===== src/rtl/inv_mixcol_sequencer.sv =====
// inv_mixcol_sequencer
// Time-multiplexes a single 32-bit InvMixColumns datapath over the four
// columns of a 128-bit AES decryption state, one column per clock. There is
// a valid/ready handshake on both sides. A bypass input skips the transform
// for the final decryption round.
module inv_mixcol_sequencer #(
    parameter int unsigned STATE_W  = 128,
    parameter int unsigned COL_W    = 32,
    parameter int unsigned NUM_COLS = 4
) (
    input  logic               clk,
    input  logic               rst_n,
    input  logic               flush,
    input  logic               in_valid,
    output logic               in_ready,
    input  logic [STATE_W-1:0] in_data,
    input  logic               in_bypass,
    output logic               out_valid,
    input  logic               out_ready,
    output logic [STATE_W-1:0] out_data,
    output logic               busy
);

    localparam int unsigned     CNT_W    = (NUM_COLS > 1) ? $clog2(NUM_COLS) : 1;
    localparam logic [CNT_W-1:0] LAST_COL = CNT_W'(NUM_COLS - 1);

    typedef enum logic [1:0] {
        IDLE,
        RUN,
        DONE
    } state_t;

    state_t             state, state_nx;
    logic [CNT_W-1:0]   col_cnt, cnt_nx;
    logic [STATE_W-1:0] buffer, buf_nx;
    logic [STATE_W-1:0] buf_wb;
    logic [COL_W-1:0]   col_in, col_out;

    // Multiply by x in GF(2^8), reduction polynomial 0x11B.
    function automatic logic [7:0] xtime(input logic [7:0] b);
        return {b[6:0], 1'b0} ^ (b[7] ? 8'h1b : 8'h00);
    endfunction

    // InvMixColumns on one column; byte 0 sits at the MSB.
    function automatic logic [31:0] inv_mix(input logic [31:0] col);
        logic [7:0] s  [4];
        logic [7:0] m9 [4];
        logic [7:0] mb [4];
        logic [7:0] md [4];
        logic [7:0] me [4];
        logic [7:0] x2, x4, x8;
        logic [31:0] r;
        r = '0;
        for (int unsigned k = 0; k < 4; k++) begin
            s[k]  = col[31-8*k -: 8];
            x2    = xtime(s[k]);
            x4    = xtime(x2);
            x8    = xtime(x4);
            m9[k] = x8 ^ s[k];
            mb[k] = x8 ^ x2 ^ s[k];
            md[k] = x8 ^ x4 ^ s[k];
            me[k] = x8 ^ x4 ^ x2;
        end
        for (int unsigned i = 0; i < 4; i++) begin
            r[31-8*i -: 8] = me[i] ^ mb[(i+1)%4] ^ md[(i+2)%4] ^ m9[(i+3)%4];
        end
        return r;
    endfunction

    // Select the buffer column addressed by col_cnt for the shared datapath.
    always_comb begin
        col_in = '0;
        for (int unsigned c = 0; c < NUM_COLS; c++) begin
            if (CNT_W'(c) == col_cnt) begin
                col_in = buffer[STATE_W-1-c*COL_W -: COL_W];
            end
        end
    end

    assign col_out = inv_mix(col_in);

    // Merge the transformed column back into its own slot of the buffer.
    always_comb begin
        buf_wb = buffer;
        for (int unsigned c = 0; c < NUM_COLS; c++) begin
            if (CNT_W'(c) == col_cnt) begin
                buf_wb[STATE_W-1-c*COL_W -: COL_W] = col_out;
            end
        end
    end

    // Next-state, column counter and buffer update; flush overrides all.
    always_comb begin
        state_nx = state;
        cnt_nx   = col_cnt;
        buf_nx   = buffer;
        if (flush) begin
            state_nx = IDLE;
            cnt_nx   = '0;
        end else begin
            case (state)
                IDLE: begin
                    if (in_valid) begin
                        buf_nx   = in_data;
                        cnt_nx   = '0;
                        state_nx = in_bypass ? DONE : RUN;
                    end
                end
                RUN: begin
                    buf_nx = buf_wb;
                    if (col_cnt == LAST_COL) begin
                        cnt_nx   = '0;
                        state_nx = DONE;
                    end else begin
                        cnt_nx = col_cnt + 1'b1;
                    end
                end
                DONE: begin
                    if (out_ready) begin
                        state_nx = IDLE;
                    end
                end
                default: begin
                    state_nx = IDLE;
                    cnt_nx   = '0;
                end
            endcase
        end
    end

    // State, counter and buffer registers with asynchronous clear.
    always_ff @(posedge clk or negedge rst_n) begin
        if (!rst_n) begin
            state   <= IDLE;
            col_cnt <= '0;
            buffer  <= '0;
        end else begin
            state   <= state_nx;
            col_cnt <= cnt_nx;
            buffer  <= buf_nx;
        end
    end

    assign in_ready  = (state == IDLE);
    assign out_valid = (state == DONE);
    assign busy      = (state == RUN) || (state == DONE);
    assign out_data  = buffer;

endmodule


===== config.mk =====
export PLATFORM = ihp-sg13g2
export DESIGN_NAME = inv_mixcol_sequencer
export DESIGN_NICKNAME = d
export VERILOG_FILES = /design/src/rtl/inv_mixcol_sequencer.sv
export SDC_FILE = /design/constraint.sdc
export NUM_CORES = 1
export LEC_CHECK = 0
export ABC_CLOCK_PERIOD_IN_PS = 3430
export BUFFER_PORTS_ARGS = -buffer_cell sg13g2_buf_2
export CAP_MARGIN = 20
export CORE_MARGIN = 24
export CORE_UTILIZATION = 58
export CTS_CLUSTER_SIZE = 6
export DETAILED_ROUTE_END_ITERATION = 16
export HOLD_SLACK_MARGIN = 0.1
export MAX_ROUTING_LAYER = Metal4
export PLACE_DENSITY = 0.88
export SLEW_MARGIN = 15
export SYNTH_ARGS = -nofsm -noshare
export SYNTH_HDL_FRONTEND = slang
export SYNTH_SLANG_ARGS = --single-unit

===== constraint.sdc =====
create_clock -name clk -period 3.43 [get_ports clk]
set_input_delay 0.343 -clock clk [delete_from_list [all_inputs] [get_ports clk]]
set_output_delay 0.343 -clock clk [all_outputs]
set_load 0.05 [all_outputs]

==> results.py, run 1 <==
metrics = {
    "run_status": {
        "status": "finished with violations",
        "violations": "fanout limit",
    },
    "worst_setup_path": {
        "crit_buf_inv": 3,
        "cp-startpoint": "col_cnt[1]",
        "path_depth": 12,
        "crit_path_frequent_cell": "xnor2_1",
        "ff2ff_setup_slack_ns": 0.68,
        "setup.worst_path.end_class": "register",
        "crit_family": "XOR/XNOR gates",
        "worstPathArrival_ns": 3.00,
        "cp.required_ns": 3.67,
        "cp_max_fo": 8,
        "worstSetupPathType": "reg2reg",
        "worstPathCellList": "buf_2, buf_2, buf_1, mux4_1, xnor2_1, xnor2_1, xnor2_1, xnor2_1, xnor2_1, nor2_1, a21o_1, mux2_1",
        "critPathSlowestCell": "xnor2_1",
        "r2r-start": "col_cnt[1]",
        "r2r_cells": 12,
        "crit_path_max_incr_delay_ns": 0.42,
        "r2r_end": "out_data[109]",
        "crit_end": "out_data[109]",
        "crit_path_start_kind": "register",
    },
    "placed_design": {
        "gp_congestion": 0.711,
        "io_buffers": 264,
        "hpwlAfterDp_mm": 34.2,
    },
    "floorplanning": {
        "tap_cells": 0,
        "ios": 265,
        "initial_core_util": 0.592,
        "core-area_sq_mm": 0.0256,
        "die_x_um": 210,
        "die-area_sq_mm": 0.0440,
        "fp-row-count": 42,
        "die_h_um": 210,
    },
    "synthesis": {
        "synth_most_common_cell": "xnor2_1",
        "synth_compound_area_frac": 0.165,
        "synth-main-ff-cell": "dfrbpq_1",
        "netlist_area_sq_mm": 0.0152,
        "seq_area_frac_synth": 0.427,
        "yosysTopAreaCell": "dfrbpq_1",
        "yosys-top-cells-area": "dfrbpq_1 (43%), xnor2_1 (18%), mux4_1 (8.0%)",
        "syn_avg_cell_area_sq_um": 17.1,
        "yosys_warnings": 1,
        "synthCells": 885,
        "synth-xor-area-share": 0.199,
        "synth_comb_area_leader": "XOR/XNOR gates",
        "synth_cell_type_count": 24,
        "synth_nets": 1019,
        "synth.top_cell.area_share": 0.427,
        "ys_seq_elements": 132,
        "synthTopCellsByCount": "xnor2_1 (183), dfrbpq_1 (132), a21oi_1 (122), inv_1 (72)",
        "yosys.area_share.simple": 0.0541,
        "muxShareOfSynthArea": 0.0900,
    },
    "layout": {
        "drive_above_1_share": 0.259,
        "fin_nets": 1365,
        "fillerInstances": 1032,
        "diodes": 0,
        "area_delta_synth_final_pct": 26.6,
    },
    "cts": {
        "path_clk_slew_ns": 0.02,
        "post-cts-setup-buffers": 0,
        "cts_tree": "done",
        "holdBufCountCts": 0,
        "cts_root_buffer": "buf_8",
        "clockBufferDepth": 3,
        "ctsResizeCount": 0,
        "cts-buffers-inserted": 49,
        "cts_max_level": 5,
        "clock-sinks": 132,
        "clock_latency_ns": 0.37,
    },
    "flow_run": {
        "cap_viol_max_count": 0,
    },
    "sta": {
        "fin_crit_ns": 2.75,
        "post-route-period-util": 0.802,
        "hold_violations": 0,
        "slew_viol_final": 0,
        "rsz0062_at_grt": "no",
        "worst_pin_slew_ns": 0.464,
        "timing.setup.tns_ns": 0,
        "drv_fanout": 1,
        "setup_viol": 0,
        "fmax_mhz": 363,
        "finalClockSkew_ns": 0.0104,
        "relSlewSlack": 0.815,
    },
    "detailed_routing": {
        "wirelength_mm": 43.4,
        "wirelength_metal2_mm": 22.2,
        "drc": 0,
        "vias_per_cell": 6.66,
        "vias": 8207,
        "drt-pass1-iter-count": 5,
        "metal4WireLength_mm": 3.48,
        "avgRoutedWirePerCell_um": 35.2,
        "wl_metal3_mm": 17.7,
        "drt-initial-drc-count": 573,
        "route.antenna.remaining_nets": 0,
    },
    "global_route": {
        "antenna_found_initial": 0,
        "first_global_vias": 8135,
        "overflow": 0,
        "grt.total_usage": 0.176,
        "grt_max_degree": 17,
        "grt_pass1_wl_mm": 63.4,
    },
    "hold_path": {
        "holdCritPathClass": "in2reg",
        "min_from": "flush",
    },
}
[layer usage]
| layer | up-vias | track usage | share of wire |
|---|---|---|---|
| Metal1 | 3838 | - | - |
| Metal2 | 3923 | 0.324 | 0.51 |
| Metal3 | 446 | 0.182 | 0.41 |
| Metal4 | 0 | 0.0192 | 0.080 |
| Metal5 | - | - | 0 |
[sequential cells by signal, indices dropped and copies added, names as in the netlist]
register	count
out_data	128
col_cnt	2
state	2
[logic make-up after synthesis]
logic type | Yosys count
AOI/OAI and AO/OA | 258
xor gates and xnor gates | 208
buffers and inverters | 139
DFF | 132
and+or+nand+nor | 108
muxes | 40
[final cells by class]
cell class,count,area [sq um],share of cell area
multi-input combinational,614,7700,0.401
sequential,132,6470,0.337
inverter,72,392,0.0204
timing repair buffer,362,3110,0.162
clock buffer,49,1500,0.0783
clock inverter,4,21.8,0.00113
[per-stage QoR]
step / cell area [sq um] / util / hold WS (ns) / worst slack, ns / instances
detailed placement: 17700 / 0.690 / 0.290 / 0.772 / 1180
finish: 19200 / 0.750 / 0.140 / 0.678 / 1233
CTS: 19200 / 0.750 / 0.126 / 0.744 / 1233
global route: 19200 / 0.750 / 0.127 / 0.529 / 1233
global placement: 17700 / 0.690 / 0.285 / 0.845 / 1180
floorplan: 15200 / - / 0.349 / 1.46 / 885
[cell usage in the layout (no fill, tap or decap)]
cell	instances
a22oi_1	70
nand2b_1	5
o21ai_1	57
nor2b_1	2
mux4_1	32
nand2_1	70
or2_1	1
and2_1	4
a21oi_1	122
a21o_1	9
nor2_1	22
inv_1	76
buf_1	94
xor2_1	25
nand3b_1	1
mux2_1	8
buf_16	16
buf_2	268
dfrbpq_1	132
buf_8	33
nand3_1	1
xnor2_1	183
nand2_2	2
[worst min path at each step]
stage               depth (start not counted)            to
finish                                      2    col_cnt[1]
global route                                3  out_data[10]
CTS                                         2      state[1]
detailed placement                          2  out_data[55]
global placement                            2  out_data[53]
floorplan                                   2      state[0]
Power of run 1 is not shown: default switching activity piles up to over one toggle a cycle in this logic, so the estimate is an artifact.
==> run 2, diff against run 1 <==
Settings changed: ABC_AREA set to 1, ABC_CLOCK_PERIOD_IN_PS 3430 to 2800, CORE_UTILIZATION 58 to 56, PLACE_DENSITY 0.88 to 0.83.
Clock period 3.43 ns to 2.8 ns, I/O delays scaled along.
==> results.py, run 2 <==
metrics = {
    "synthesis": {
        "synth-xor-area-share": 0.149,
        "synth-main-ff-cell": "dfrbpq_1",
        "ys_seq_elements": 132,
        "synthCells": 1358,
        "synthTopCellsByCount": "nand2_1 (257), a21oi_1 (204), xnor2_1 (167), inv_1 (138), dfrbpq_1 (132)",
        "yosys.area_share.simple": 0.225,
        "yosys-top-cells-area": "dfrbpq_1 (37%), xnor2_1 (14%), nand2_1 (11%)",
        "synth_compound_area_frac": 0.178,
        "muxShareOfSynthArea": 0,
        "syn_avg_cell_area_sq_um": 13.0,
        "synth_comb_area_leader": "simple AND/OR/NAND/NOR gates",
        "yosysTopAreaCell": "dfrbpq_1",
        "synth_nets": 1492,
        "synth_cell_type_count": 22,
        "yosys_warnings": 1,
        "netlist_area_sq_mm": 0.0177,
        "seq_area_frac_synth": 0.366,
        "synth_most_common_cell": "nand2_1",
        "synth.top_cell.area_share": 0.366,
    },
    "detailed_routing": {
        "vias": 11600,
        "route.antenna.remaining_nets": 0,
        "vias_per_cell": 6.60,
        "avgRoutedWirePerCell_um": 33.2,
        "drt-pass1-iter-count": 5,
        "drt-initial-drc-count": 1048,
        "drc": 0,
        "wirelength_mm": 58.2,
    },
    "cts": {
        "cts_max_level": 5,
        "clockBufferDepth": 3,
        "clock_latency_ns": 0.38,
        "clock-sinks": 132,
        "cts_tree": "done",
        "cts-buffers-inserted": 49,
        "path_clk_slew_ns": 0.02,
        "cts_root_buffer": "buf_8",
    },
    "floorplanning": {
        "die-area_sq_mm": 0.0509,
        "core-area_sq_mm": 0.0308,
        "ios": 265,
        "tap_cells": 0,
        "fp-row-count": 46,
        "die_h_um": 226,
        "initial_core_util": 0.573,
        "die_x_um": 226,
    },
    "global_route": {
        "first_global_vias": 11000,
        "grt.total_usage": 0.201,
        "grt_max_degree": 17,
        "overflow": 0,
        "grt_pass1_wl_mm": 83.5,
        "antenna_found_initial": 0,
    },
    "worst_setup_path": {
        "crit_family": "simple AND/OR/NAND/NOR gates",
        "cp_max_fo": 8,
        "worstPathCellList": "inv_2, nand2_1, buf_2, nor2b_1, nor2_1, nor2b_1, inv_1, xnor2_1, xor2_1, xnor2_1, o21ai_1, a21oi_1",
        "crit_buf_inv": 3,
        "r2r_cells": 12,
        "crit_end": "out_data[85]",
        "cp-startpoint": "col_cnt[1]",
        "path_depth": 12,
        "setup.worst_path.end_class": "register",
        "cp.required_ns": 3.03,
        "crit_path_start_kind": "register",
        "worstSetupPathType": "reg2reg",
        "critPathSlowestCell": "nor2b_1",
        "r2r-start": "col_cnt[1]",
        "crit_path_max_incr_delay_ns": 0.38,
        "worstPathArrival_ns": 2.86,
        "r2r_end": "out_data[85]",
        "ff2ff_setup_slack_ns": 0.17,
    },
    "run_status": {
        "violations": "fanout limit",
        "status": "finished with violations",
    },
    "hold_path": {
        "holdCritPathClass": "in2reg",
        "whs_path_depth": 3,
    },
    "sta": {
        "setup_viol": 0,
        "timing.setup.tns_ns": 0,
        "post-route-period-util": 0.941,
        "worst_pin_slew_ns": 0.498,
        "relSlewSlack": 0.801,
        "whs_ns": 0.123,
        "slew_viol_final": 0,
        "rsz0062_at_grt": "no",
        "hold_violations": 0,
        "finalClockSkew_ns": 0.0156,
        "drv_fanout": 1,
        "setup_slack_ns": 0.167,
        "fmax_mhz": 380,
        "fin_crit_ns": 2.63,
    },
    "layout": {
        "final_util": 0.722,
        "diodes": 0,
        "multiInputGateArea_sq_mm": 0.00977,
        "seqCellArea_sq_mm": 0.00647,
        "final_common_cell": "buf_2",
        "fin_nets": 1885,
        "largest_reg_flops": 128,
        "final_cell_mix": "buf_2 (274), nand2_1 (256), a21oi_1 (204), xnor2_1 (167), inv_1 (141)",
        "drive_above_1_share": 0.199,
        "fillerInstances": 1441,
        "area_delta_synth_final_pct": 26.0,
    },
    "placed_design": {
        "dp_slack_ns": 0.0958,
        "io_buffers": 264,
        "gp_congestion": 0.771,
        "hpwlAfterDp_mm": 46.3,
    },
    "flow_run": {
        "cap_viol_max_count": 0,
    },
}
==> run 2: changes by cell type in the layout (fill, tap and decap cells not counted), sizes merged, moves of 19 or more <==
cell / change
nor2: +91
o21ai: -19
a21oi: +82
inv: +68
mux4: -32
nand3: +77
dlygate4sd3: +23
buf: +24
nand2b: +30
nand2: +190
==> run 2: logic make-up after synthesis <==
family / after synthesis
AND/OR/NAND/NOR: 508
XOR/XNOR: 181
buffers and inverters: 207
flip-flops: 132
AO/OA/AOI/OAI: 330
==> run 2: what timing repair did <==
item | CTS | global route
endpoints found under the setup margin | 0 | 51
gates resized for setup | 0 | 7
hold buffers | 4 | 19
setup buffers | 0 | 3
hold endpoints to repair | 4 | 19
==> run 2: metrics by stage <==
step | area [sq um] | std cells
2_1_floorplan | 17700 | 1358
3_3_place_gp | 20300 | 1674
3_5_place_dp | 20300 | 1674
4_1_cts | 21900 | 1731
5_1_grt | 22200 | 1753
6_report | 22200 | 1753
==> run 2: worst register-to-register path, delay by kind of cell (launching register included) <==
kind / cells / stage delay [ns]
AND/OR/NAND/NOR: 4 / 0.68
buffers and inverters: 3 / 0.60
XOR/XNOR: 3 / 0.51
AO/OA/AOI/OAI: 2 / 0.45
flip-flops: 1 / 0.25
==> run 2: layout make-up <==
| cell class | instances | area share |
|---|---|---|
| Clock buffer | 49 | 0.0676 |
| Sequential cell | 132 | 0.291 |
| Multi-Input combinational cell | 1019 | 0.439 |
| Inverter | 140 | 0.0345 |
| Timing Repair Buffer | 409 | 0.167 |
| Clock inverter | 4 | 0.000979 |
==> run 2: worst min path at each step <==
| stage | from | end | slack [ns] |
|---|---|---|---|
| 6_report | in_data[17] | out_data[17] | 0.12 |
| 5_1_grt | in_data[72] | out_data[72] | 0.1 |
| 4_1_cts | in_data[2] | out_data[2] | 0.10 |
| 3_5_place_dp | out_data[122] | out_data[122] | 0.30 |
| 3_3_place_gp | out_data[90] | out_data[90] | 0.30 |
| 2_1_floorplan | state[1] | col_cnt[0] | 0.34 |
==> run 2: routing by layer <==
layer / wire length (um) / global-route usage / part of all wire
Metal2: 27100 / 0.356 / 0.47
Metal3: 25400 / 0.228 / 0.44
Metal4: 5730 / 0.0121 / 0.098
Metal5: 0 / - / 0
Power of run 2 is left out for the same reason.
==> run 3, diff against run 2 <==
Settings changed: SETUP_SLACK_MARGIN set to 0.3.
==> results.py, run 3 (synthesized netlist as in run 2, its figures left out) <==
metrics = {
    "run_status": {
        "status": "finished with violations",
        "violations": "fanout limit",
    },
    "layout": {
        "area_delta_synth_final_pct": 27.3,
        "fin_nets": 1913,
        "design_area_sq_mm": 0.0225,
        "drive_above_1_share": 0.218,
        "largest_reg_flops": 128,
        "fillerInstances": 1406,
        "final_common_cell": "buf_2",
        "final_cell_mix": "buf_2 (286), nand2_1 (246), a21oi_1 (204), xnor2_1 (167), inv_1 (141)",
        "diodes": 0,
    },
    "detailed_routing": {
        "route.antenna.remaining_nets": 0,
        "drt-initial-drc-count": 994,
        "drc": 0,
        "avgRoutedWirePerCell_um": 32.7,
        "drt-pass1-iter-count": 5,
        "wirelength_mm": 58.2,
        "vias_per_cell": 6.56,
        "vias": 11700,
    },
    "sta": {
        "rsz0062_at_grt": "no",
        "fin_crit_ns": 2.38,
        "relSlewSlack": 0.837,
        "whs_ns": 0.128,
        "timing.setup.tns_ns": 0,
        "setup_viol": 0,
        "finalClockSkew_ns": 0.00860,
        "hold_violations": 0,
        "post-route-period-util": 0.849,
        "worst_pin_slew_ns": 0.409,
        "slew_viol_final": 0,
        "fmax_mhz": 420,
        "drv_fanout": 1,
    },
    "floorplanning": {
        "die-area_sq_mm": 0.0509,
        "die_h_um": 226,
        "tap_cells": 0,
        "initial_core_util": 0.573,
        "fp-row-count": 46,
        "die_x_um": 226,
        "ios": 265,
        "core-area_sq_mm": 0.0308,
    },
    "worst_setup_path": {
        "worstSetupPathType": "reg2reg",
        "r2r-start": "col_cnt[1]",
        "ff2ff_setup_slack_ns": 0.42,
        "setup.worst_path.end_class": "register",
        "worstPathCellList": "buf_4, nor2_2, buf_4, buf_2, nand2_1, o21ai_1, nor2_2, buf_1, xor2_1, nand2_1, nand2_2, xnor2_1, xnor2_1, a21oi_1, nand2b_1, a22oi_1",
        "cp.required_ns": 3.03,
        "r2r_cells": 16,
        "crit_path_start_kind": "register",
        "crit_end": "out_data[50]",
        "critPathSlowestCell": "dfrbpq_2",
        "r2r_end": "out_data[50]",
        "crit_path_max_incr_delay_ns": 0.21,
        "cp-startpoint": "col_cnt[1]",
        "cp_max_fo": 8,
        "worstPathArrival_ns": 2.61,
    },
    "cts": {
        "clockBufferDepth": 3,
        "path_clk_slew_ns": 0.03,
        "cts-buffers-inserted": 49,
        "clock_latency_ns": 0.37,
        "cts_tree": "done",
        "clock-sinks": 132,
        "cts_max_level": 5,
        "cts_root_buffer": "buf_8",
    },
    "placed_design": {
        "placed_cell_area_sq_mm": 0.0203,
        "gp_congestion": 0.771,
        "hpwlAfterDp_mm": 46.3,
        "io_buffers": 264,
    },
    "flow_run": {
        "cap_viol_max_count": 0,
    },
    "global_route": {
        "overflow": 0,
        "antenna_found_initial": 0,
        "grt.total_usage": 0.202,
        "grt_max_degree": 17,
        "grt_pass1_wl_mm": 84.0,
        "first_global_vias": 11000,
    },
    "hold_path": {
        "holdCritPathClass": "in2reg",
    },
}
==> run 3: worst min-delay path by stage <==
stage,start,endpoint,cells after the start
final,in_data[43],out_data[43],3
after global routing,in_data[103],out_data[103],3
after CTS,in_data[2],out_data[2],3
after detailed placement,out_data[122],out_data[122],2
after global placement,out_data[90],out_data[90],2
after floorplan,state[1],col_cnt[0],3
==> run 3: cell type report <==
cell class	count	area, sq um	share of cell area
flip-flops and latches	132	6470	0.288
inverters	140	767	0.0341
repair buffers	437	3890	0.173
clock inverters	4	21.8	0.000969
clock buffers	49	1500	0.0669
multi-input cells	1019	9830	0.437
==> run 3: stage by stage <==
step	worst slack (ns)	cells	util
floorplan	0.805	1358	-
global placement	0.129	1674	0.658
detailed placement	0.0958	1674	0.658
CTS	0.300	1738	0.713
global route	0.282	1781	0.730
finish	0.421	1781	0.730
==> run 3: routing by layer <==
metal / up-vias / GRT usage / wire (um)
Metal1: 5389 / - / -
Metal2: 5451 / 0.361 / 27000
Metal3: 850 / 0.227 / 25300
Metal4: 0 / 0.0129 / 5900
Metal5: - / - / 0
==> run 3: critical path: cells and delay by family (launching register included) <==
family | cells | cell delay (ns)
AND/OR/NAND/NOR | 6 | 0.76
XOR/XNOR | 3 | 0.41
AO/OA/AOI/OAI | 3 | 0.31
flip-flops | 1 | 0.21
buffers and inverters | 4 | 0.54
==> run 3: repair_timing <==
| item | in CTS | in global routing |
|---|---|---|
| setup buffers | 7 | 40 |
| cloned | 0 | 0 |
| setup endpoints to repair | 62 | 116 |
| hold buffers | 4 | 3 |
| pin swaps | 2 | 20 |
| endpoints found under the hold margin | 4 | 3 |
| resized for setup | 7 | 24 |
Power of run 3 is left out for the same reason.
